**src/rtl/pipe_skid_slice.sv**
```systemverilog
// Two-entry skid buffer on a valid/ready link. up_ready_o is driven from local
// state and rst_i only, so the downstream ready path is registered.
module pipe_skid_slice #(
    parameter bit          FLUSH_EN  = 1'b1,
    parameter int unsigned DataWidth = 8
) (
    input  logic                 clk_i,
    input  logic                 rst_i,
    input  logic                 flush_i,
    input  logic                 up_valid_i,
    output logic                 up_ready_o,
    input  logic [DataWidth-1:0] up_data_i,
    output logic                 dn_valid_o,
    input  logic                 dn_ready_i,
    output logic [DataWidth-1:0] dn_data_o,
    output logic [1:0]           occupancy_o
);

    typedef enum logic [1:0] {
        StEmpty = 2'd0,
        StOne   = 2'd1,
        StTwo   = 2'd2
    } state_e;

    state_e               state_q, state_d;
    logic [DataWidth-1:0] main_q, skid_q;
    logic                 acc, emit, flush_act;
    logic                 load_main_up, load_main_skid, load_skid;

    assign acc       = up_valid_i & up_ready_o;
    assign emit      = dn_valid_o & dn_ready_i;
    assign flush_act = FLUSH_EN & flush_i;
    assign dn_data_o = main_q;

    always_ff @(posedge clk_i) begin
        if (rst_i) begin
            state_q <= StEmpty;
        end else begin
            state_q <= state_d;
        end
    end

    always_comb begin
        state_d        = state_q;
        load_main_up   = 1'b0;
        load_main_skid = 1'b0;
        load_skid      = 1'b0;
        case (state_q)
            StEmpty: begin
                if (acc) begin
                    state_d      = StOne;
                    load_main_up = 1'b1;
                end
            end
            StOne: begin
                if (acc && !emit) begin
                    state_d   = StTwo;
                    load_skid = 1'b1;
                end else if (!acc && emit) begin
                    state_d = StEmpty;
                end else if (acc && emit) begin
                    load_main_up = 1'b1;
                end
            end
            StTwo: begin
                if (emit) begin
                    state_d        = StOne;
                    load_main_skid = 1'b1;
                end
            end
            default: state_d = StEmpty;
        endcase
        // A flush discards everything, including a beat accepted this cycle.
        if (flush_act) begin
            state_d = StEmpty;
        end
    end

    always_comb begin
        up_ready_o  = !rst_i && (state_q != StTwo);
        dn_valid_o  = (state_q != StEmpty);
        occupancy_o = state_q;
    end

    always_ff @(posedge clk_i) begin
        if (load_main_up) begin
            main_q <= up_data_i;
        end else if (load_main_skid) begin
            main_q <= skid_q;
        end
        if (load_skid) begin
            skid_q <= up_data_i;
        end
    end

endmodule
```
**config.mk**
```make
export PLATFORM = asap7
export DESIGN_NAME = pipe_skid_slice
export DESIGN_NICKNAME = d
export VERILOG_FILES = /design/src/rtl/pipe_skid_slice.sv
export SDC_FILE = /design/constraint.sdc
export NUM_CORES = 1
export LEC_CHECK = 0
export BUFFER_PORTS_ARGS = -buffer_cell BUFx2_ASAP7_75t_R
export CAP_MARGIN = 20
export CORE_ASPECT_RATIO = 0.8
export CORE_MARGIN = 1.2
export CORE_UTILIZATION = 45
export CORNER = BC
export CTS_BUF_LIST = BUFx8_ASAP7_75t_R
export CTS_CLUSTER_SIZE = 10
export DETAILED_ROUTE_END_ITERATION = 12
export GPL_TIMING_DRIVEN = 0
export PLACE_DENSITY = 0.67
export SLEW_MARGIN = 20
export SYNTH_ARGS = -nofsm -noshare
export SYNTH_HDL_FRONTEND = slang
export SYNTH_SLANG_ARGS = --single-unit
```
**constraint.sdc**
```tcl
# times in ps, capacitances in fF
create_clock -name clk_i -period 255 [get_ports clk_i]
set_clock_uncertainty 10 [all_clocks]
set_input_delay 76.5 -clock clk_i [delete_from_list [all_inputs] [get_ports clk_i]]
set_output_delay 76.5 -clock clk_i [all_outputs]
set_load 1 [all_outputs]
```
==> impl_metrics.json, run 1 <==
{
  "path_max_fanout": 10,
  "grtUsageTotal": 0.0545,
  "m4_length_um": 30,
  "drive_gt1_frac": 0.476,
  "start_kind": "flop",
  "io_buffers": 24,
  "synth_top_area_frac": 0.379,
  "holdWs_ps": 37.0,
  "syn-instance-count": 99,
  "synth_area_leaders": "DFFHQNx1 (38%), OA31x2 (14%), AO221x1 (6.3%)",
  "ant_nets": 0,
  "clockPowerShare": 0.281,
  "ys_types": 19,
  "async_reset_ff_frac": 0,
  "coreArea_sq_um": 28.3,
  "worst_pin_slew_ps": 48.9,
  "synth-seq-area-share": 0.379,
  "yosys_warnings": 1,
  "syn-num-nets": 112,
  "critical_path_class": "reg2out",
  "root_buffer": "BUFx8",
  "dp_hpwl_um": 207,
  "numCtsBuffers": 3,
  "slew_viol_final": 0,
  "period_minus_slack_ps": 233,
  "critPathCaptureType": "output pin",
  "cts_tree": "done",
  "max_freq_mhz": 4290,
  "status": "completed",
  "drt_iter0_markers": 35,
  "grt_pass1_wl_um": 433,
  "row_count": 17,
  "dp_slack_ps": 27.6,
  "cts_hold_buf": 0,
  "synth_top_cell_by_area": "DFFHQNx1",
  "p_total_mw": 0.309,
  "dieArea_sq_um": 63.3,
  "max_slew_margin": 0.847,
  "cts_setup_buffers": 0,
  "internal_power_mw": 0.235,
  "grt_max_degree": 11,
  "worstPathCellList": "BUFx2 -> NAND2x1 -> BUFx2",
  "p_seq_frac": 0.466,
  "cp_common_cell": "BUFx2",
  "dr_wl_m3_um": 103,
  "diodes": 0,
  "top_layer": "M5",
  "worst_slack_ps": 21.7,
  "grt_pass1_vias": 937,
  "die_x_um": 8.60,
  "clk_pin_slew_worst_paths_ps": 10,
  "syn_area_sq_um": 13.9,
  "pin_count": 25,
  "drc": 0,
  "period_share": 0.915,
  "required_ps": 169,
  "cp_slowest_cell": "DFFHQNx1",
  "cts-htree-levels": 1,
  "critPathMaxStageDelay_ps": 48,
  "critPathArrivalTime_ps": 147,
  "place_congestion": 0.493,
  "fillers": 159,
  "worstHoldPathType": "reg2reg",
  "swShare": 0.238,
  "post_drt_wl_per_cell_um": 1.65,
  "syn_to_final_growth_pct": 23.6,
  "p_switching_mw": 0.0733,
  "grt_overflow": 0,
  "syn_area_per_cell_sq_um": 0.140,
  "drt-m2-wl_um": 115,
  "avgViaCountPerCell": 6.26,
  "leakage_nw": 9.67,
  "vias": 1002,
  "power_density_mw_per_mm2": 18000,
  "cts.sinks": 18,
  "vdd_drop_max_uv": 3480,
  "finalSetupTns_ps": 0,
  "initial_utilization": 0.490,
  "setup_viol": 0,
  "clk_latency_ps": 33,
  "combPwrFrac": 0.253,
  "ys_ff_latch": 18,
  "hold_viol": 0,
  "ys.flop_type": "DFFHQNx1",
  "maxCapViolCount": 0,
  "detail_route.first_pass.iterations": 4,
  "cts_resized": 0,
  "routed_wl_um": 264,
  "synth_common_cells": "DFFHQNx1 (18), INVx1 (18), OA31x2 (9)",
  "die_y_um": 7.36,
  "rsz0062_at_grt": "no",
  "clk_path_buf_depth": 2,
  "layout.nets": 141
}
[stage by stage]
step | instance area [sq um] | util | instances
after floorplan | 13.9 | - | 99
after global placement | 16.6 | 0.587 | 157
after detailed placement | 16.6 | 0.587 | 157
after CTS | 17.1 | 0.606 | 160
after global routing | 17.1 | 0.606 | 160
final | 17.1 | 0.606 | 160
[layout by cell type (no fill, tap or decap), types with 6 or more instances in the layout]
master	n
AND4x1	8
AO221x1	6
BUFx2	26
DFFHQNx1	18
INVx1	18
OA21x2	8
OA31x2	9
OR4x1	8
[sequential cells by signal, indices dropped and copies added (netlist names)]
| name | flops |
|---|---|
| skid_q | 8 |
| occupancy_o | 2 |
| dn_data_o | 8 |
[critical path, delay by kind of cell (launching register included)]
family,cells,cell delay [ps]
flops,1,48
buf+inv,2,49
simple gates,1,15
[power by group through the flow]
stage	registers [mW]	clock network (mW)	logic [mW]
after floorplan	0.147	0	0.0578
after global placement	0.147	0	0.0778
after detailed placement	0.147	0	0.0779
after CTS	0.144	0.0868	0.0788
after global routing	0.145	0.0902	0.0829
final	0.144	0.0866	0.0781
[final cells by class]
type | count | area (sq um) | share of cell area
Multi-Input combinational cell | 56 | 7.09 | 0.414
Inverter | 21 | 0.962 | 0.0562
Tap cell | 34 | 0.991 | 0.0579
Buffer | 4 | 0.554 | 0.0324
Clock buffer | 3 | 0.525 | 0.0307
Sequential cell | 18 | 5.25 | 0.307
Timing Repair Buffer | 24 | 1.75 | 0.102
[routing by layer]
| layer | up-vias | global-route usage |
|---|---|---|
| M5 | 0 | 0.0282 |
| M3 | 73 | 0.0931 |
| M4 | 15 | 0.0248 |
| M2 | 498 | 0.122 |
| M6 | 0 | 0 |
| M1 | 416 | - |
| M7 | - | 0 |
[path summary, 6_finish.rpt]
kind | from | to | slack (ps) | depth (start not counted)
worst max-delay path | occupancy_o[1]$_SDFFE_PP0P_ | dn_valid_o | 22 | 3
worst max register to register | occupancy_o[1]$_SDFFE_PP0P_ | skid_q[2]$_DFFE_PP_ | 99 | 3
worst min-delay path | skid_q[1]$_DFFE_PP_ | skid_q[1]$_DFFE_PP_ | 37 | 2
worst min register to register | skid_q[1]$_DFFE_PP_ | skid_q[1]$_DFFE_PP_ | 37 | 2
[kinds of logic after synthesis]
logic type,count (synthesis),share of synthesized area
AO/OA/AOI/OAI,27,0.304
buffers and inverters,25,0.109
flip-flops,18,0.379
AND/OR/NAND/NOR,29,0.207
Power figures use the tool's default switching activity.
==> run 2: changes to the inputs <==
--- a/config.mk
+++ b/config.mk
@@ -11,7 +11,7 @@
 export CORE_MARGIN = 1.2
 export CORE_UTILIZATION = 45
 export CORNER = BC
-export CTS_BUF_LIST = BUFx8_ASAP7_75t_R
+export CTS_BUF_LIST = BUFx16f_ASAP7_75t_R
 export CTS_CLUSTER_SIZE = 10
 export DETAILED_ROUTE_END_ITERATION = 12
 export GPL_TIMING_DRIVEN = 0
==> impl_metrics.json, run 2 (synthesized netlist as in run 1, its figures left out) <==
{
  "routed_wl_um": 270,
  "regArea_sq_um": 5.25,
  "status": "completed",
  "power_density_mw_per_mm2": 21200,
  "vdd_drop_max_uv": 4730,
  "cts-htree-levels": 1,
  "detail_route.first_pass.iterations": 4,
  "final_core_util": 0.621,
  "cts_setup_buffers": 0,
  "multi_input_area_sq_um": 7.09,
  "grt_pass1_wl_um": 441,
  "critPathArrivalTime_ps": 141,
  "drc": 0,
  "syn_to_final_growth_pct": 26.7,
  "initial_utilization": 0.490,
  "critical_path_class": "in2out",
  "post_drt_wl_per_cell_um": 1.69,
  "leakage_nw": 10.2,
  "worst_pin_slew_ps": 48.8,
  "final_common_cell": "BUFx2",
  "die_y_um": 7.36,
  "grt_max_degree": 11,
  "diodes": 0,
  "pin_count": 25,
  "io_buffers": 24,
  "slew_viol_final": 0,
  "critPathCaptureType": "output pin",
  "rsz0062_at_grt": "no",
  "place_congestion": 0.493,
  "required_ps": 169,
  "clk_pin_slew_worst_paths_ps": 8,
  "layout_common_cells": "BUFx2 (26), INVx1 (18), DFFHQNx1 (18), OA31x2 (9)",
  "avgViaCountPerCell": 6.29,
  "root_buffer": "BUFx16f",
  "ant_nets": 0,
  "cts.sinks": 18,
  "hold_viol": 0,
  "die_x_um": 8.60,
  "worst_slack_ps": 28.0,
  "numCtsBuffers": 3,
  "drt_iter0_markers": 33,
  "grt_overflow": 0,
  "dr_wl_m3_um": 109,
  "period_share": 0.890,
  "p_total_mw": 0.372,
  "cts_resized": 0,
  "max_slew_margin": 0.848,
  "grtUsageTotal": 0.0545,
  "fillers": 150,
  "period_minus_slack_ps": 227,
  "clk_latency_ps": 28,
  "drt-m2-wl_um": 116,
  "max_freq_mhz": 4410,
  "cts_tree": "done",
  "dieArea_sq_um": 63.3,
  "coreArea_sq_um": 28.3,
  "start_kind": "primary input",
  "drive_gt1_frac": 0.476,
  "path_max_fanout": 10,
  "dp_hpwl_um": 207,
  "worstHoldPathType": "reg2reg",
  "setup_viol": 0,
  "row_count": 17,
  "m4_length_um": 29,
  "cts_hold_buf": 0,
  "holdWs_ps": 37.4,
  "finalSetupTns_ps": 0,
  "dp_slack_ps": 27.6,
  "vias": 1006,
  "maxCapViolCount": 0,
  "grt_pass1_vias": 942,
  "clk_path_buf_depth": 2,
  "layout.nets": 141
}
-- run 2: changes by cell type in the layout (fill, tap and decap cells not counted) --
cell     before  now
BUFx16f       0    3
BUFx8         3    0
-- run 2: worst paths after layout --
| check | endpoint | slack, ps | cells past startpoint | from |
|---|---|---|---|---|
| max | up_ready_o | 28 | 4 | rst_i |
| min | skid_q[3]$_DFFE_PP_ | 37 | 2 | skid_q[3]$_DFFE_PP_ |
| max reg2reg | skid_q[2]$_DFFE_PP_ | 98 | 3 | occupancy_o[1]$_SDFFE_PP0P_ |
| min reg2reg | skid_q[3]$_DFFE_PP_ | 37 | 2 | skid_q[3]$_DFFE_PP_ |
-- run 2: metrics by stage --
stage | std cells | area, sq um
after floorplan | 99 | 13.9
after detailed placement | 157 | 16.6
after global routing | 160 | 17.6
final | 160 | 17.6
after CTS | 160 | 17.6
after global placement | 157 | 16.6
-- run 2: area by class of cell --
class,count,area share
tap,34,0.0565
sequential,18,0.299
inverter,21,0.0548
buffer,4,0.0316
multi-input combinational,56,0.404
timing repair buffer,24,0.0997
clock buffer,3,0.0548
-- run 2: where the power goes --
part,internal (mW),switching [mW]
sequential,0.139,0.00546
clock,0.107,0.0409
combinational,0.0434,0.0353
total,0.290,0.0816
-- run 2: routing by layer --
metal  global-route usage  share of wire  vias up
M3                 0.0979           0.40       78
M1                      -              -      416
M4                 0.0210           0.11       15
M5                 0.0238          0.052        0
M7                      0              0        -
M6                      0              0        0
M2                  0.123           0.43      497
-- run 2: worst max-delay path: stages --
cell	delay, ps
BUFx2	12
BUFx2	23
NOR2x1	12
BUFx2	15
==> run 3: changes to the inputs <==
--- a/config.mk
+++ b/config.mk
@@ -7,6 +7,8 @@
 export LEC_CHECK = 0
 export BUFFER_PORTS_ARGS = -buffer_cell BUFx2_ASAP7_75t_R
 export CAP_MARGIN = 20
+export CELL_PAD_IN_SITES_DETAIL_PLACEMENT = 1
+export CELL_PAD_IN_SITES_GLOBAL_PLACEMENT = 1
 export CORE_ASPECT_RATIO = 0.8
 export CORE_MARGIN = 1.2
 export CORE_UTILIZATION = 45
@@ -14,8 +16,7 @@
 export CTS_BUF_LIST = BUFx16f_ASAP7_75t_R
 export CTS_CLUSTER_SIZE = 10
 export DETAILED_ROUTE_END_ITERATION = 12
-export GPL_TIMING_DRIVEN = 0
-export PLACE_DENSITY = 0.67
+export PLACE_DENSITY = 0.81
 export SLEW_MARGIN = 20
 export SYNTH_ARGS = -nofsm -noshare
 export SYNTH_HDL_FRONTEND = slang
==> impl_metrics.json, run 3 (synthesized netlist as in run 1, its figures left out) <==
{
  "avgViaCountPerCell": 6.54,
  "layout.nets": 138,
  "grt_pass1_wl_um": 478,
  "clk_latency_ps": 29,
  "grt_pass1_vias": 1017,
  "crit_family": "flip-flops",
  "die_x_um": 8.60,
  "numCtsBuffers": 3,
  "initial_utilization": 0.490,
  "drt_iter0_markers": 39,
  "cts_hold_buf": 0,
  "drc": 0,
  "cts.sinks": 18,
  "path_buf_inv": 2,
  "max_slew_margin": 0.836,
  "start_kind": "flop",
  "post_drt_wl_per_cell_um": 1.86,
  "critical_path_class": "reg2out",
  "pin_count": 25,
  "grt_max_degree": 17,
  "syn_to_final_growth_pct": 23.8,
  "root_buffer": "BUFx16f",
  "cts_tree": "done",
  "dieArea_sq_um": 63.3,
  "die_y_um": 7.36,
  "place_congestion": 0.501,
  "cp_slowest_cell": "DFFHQNx1",
  "final_common_cell": "BUFx2",
  "cts_resized": 0,
  "diodes": 0,
  "detail_route.first_pass.iterations": 4,
  "row_count": 17,
  "io_buffers": 24,
  "status": "completed",
  "worstPathCellList": "INVx2 -> BUFx2",
  "period_share": 0.871,
  "slew_viol_final": 0,
  "hold_viol": 0,
  "holdWs_ps": 37.6,
  "max_freq_mhz": 4500,
  "path_max_fanout": 10,
  "rr_worst_depth": 4,
  "instances_no_fill": 158,
  "vias": 1034,
  "clk_path_buf_depth": 2,
  "period_minus_slack_ps": 222,
  "vdd_drop_max_uv": 4780,
  "endpoint": "occupancy_o[0]",
  "setup_viol": 0,
  "r2r-start": "occupancy_o[1]$_SDFFE_PP0P_",
  "coreArea_sq_um": 28.3,
  "grt_overflow": 0,
  "ant_nets": 0,
  "critPathCaptureType": "output pin",
  "grtUsageTotal": 0.0599,
  "critical_path.startpoint": "occupancy_o[0]$_SDFFE_PP0P_",
  "final_core_util": 0.607,
  "drive_gt1_frac": 0.468,
  "leakage_nw": 9.43,
  "critPathMaxStageDelay_ps": 56,
  "maxCapViolCount": 0,
  "cts-htree-levels": 1,
  "dp.cells": 154,
  "worst_pin_slew_ps": 52.5,
  "dp_hpwl_um": 217,
  "layout_common_cells": "BUFx2 (24), INVx1 (18), DFFHQNx1 (18), OA31x2 (9)",
  "worstHoldPathType": "reg2reg",
  "cts_setup_buffers": 0,
  "required_ps": 169,
  "clk_pin_slew_worst_paths_ps": 8,
  "power_density_mw_per_mm2": 21800,
  "r2r_end": "skid_q[3]$_DFFE_PP_",
  "routed_wl_um": 294,
  "rsz0062_at_grt": "no",
  "path_depth": 2,
  "finalSetupTns_ps": 0,
  "reg2reg_slack_ps": 81,
  "critPathArrivalTime_ps": 136
}
==> run 3: cell types whose count changed in the layout (fill, tap and decap cells not counted) <==
cell / change
BUFx2: -2
BUFx6f: -1
BUFx12f: -1
BUFx3: +1
INVx2: +1
==> run 3: per-stage QoR <==
stage,area [sq um],worst slack (ps),power (mW)
after floorplan,13.9,60.3,0.204
after global placement,16.1,41.0,0.222
after detailed placement,16.1,39.9,0.223
after CTS,17.1,32.3,0.376
after global routing,17.1,26.2,0.384
final,17.1,32.9,0.374
==> run 3: worst min path at each step <==
| stage | startpoint | slack (ps) | end | cells after the start |
|---|---|---|---|---|
| detailed placement | skid_q[6]$_DFFE_PP_ | 37 | skid_q[6]$_DFFE_PP_ | 2 |
| finish | skid_q[2]$_DFFE_PP_ | 38 | skid_q[2]$_DFFE_PP_ | 2 |
| floorplan | skid_q[5]$_DFFE_PP_ | 35 | skid_q[5]$_DFFE_PP_ | 2 |
| global route | skid_q[1]$_DFFE_PP_ | 39 | skid_q[1]$_DFFE_PP_ | 2 |
| global placement | skid_q[4]$_DFFE_PP_ | 36 | skid_q[4]$_DFFE_PP_ | 2 |
| CTS | skid_q[6]$_DFFE_PP_ | 38 | skid_q[6]$_DFFE_PP_ | 2 |
==> run 3: metal layers <==
metal / track usage / vias up / routed length [um]
M7: 0 / - / 0
M2: 0.142 / 556 / 132
M4: 0.0191 / 15 / 25
M1: - / 411 / -
M5: 0.0245 / 0 / 13
M3: 0.106 / 52 / 122
M6: 0 / 0 / 0
==> run 3: where the power goes <==
group | switching [mW] | internal (mW)
Sequential | 0.00646 | 0.139
Clock | 0.0443 | 0.109
Combinational | 0.0341 | 0.0419
Total | 0.0848 | 0.289
==> run 3: cell type report <==
type	instances	area, sq um
fill	215	11.1
multi-input combinational	56	7.09
sequential	18	5.25
timing repair buffer	25	1.84
tap	34	0.991
clock buffer	3	0.962
inverter	21	0.962
clock inverter	1	0.0583
==> run 3: worst min-delay path, delay by kind of cell, from the launching register on <==
kind,cells,cell delay [ps]
buffers and inverters,1,8
flip-flops,1,34
AO/OA/AOI/OAI,1,17
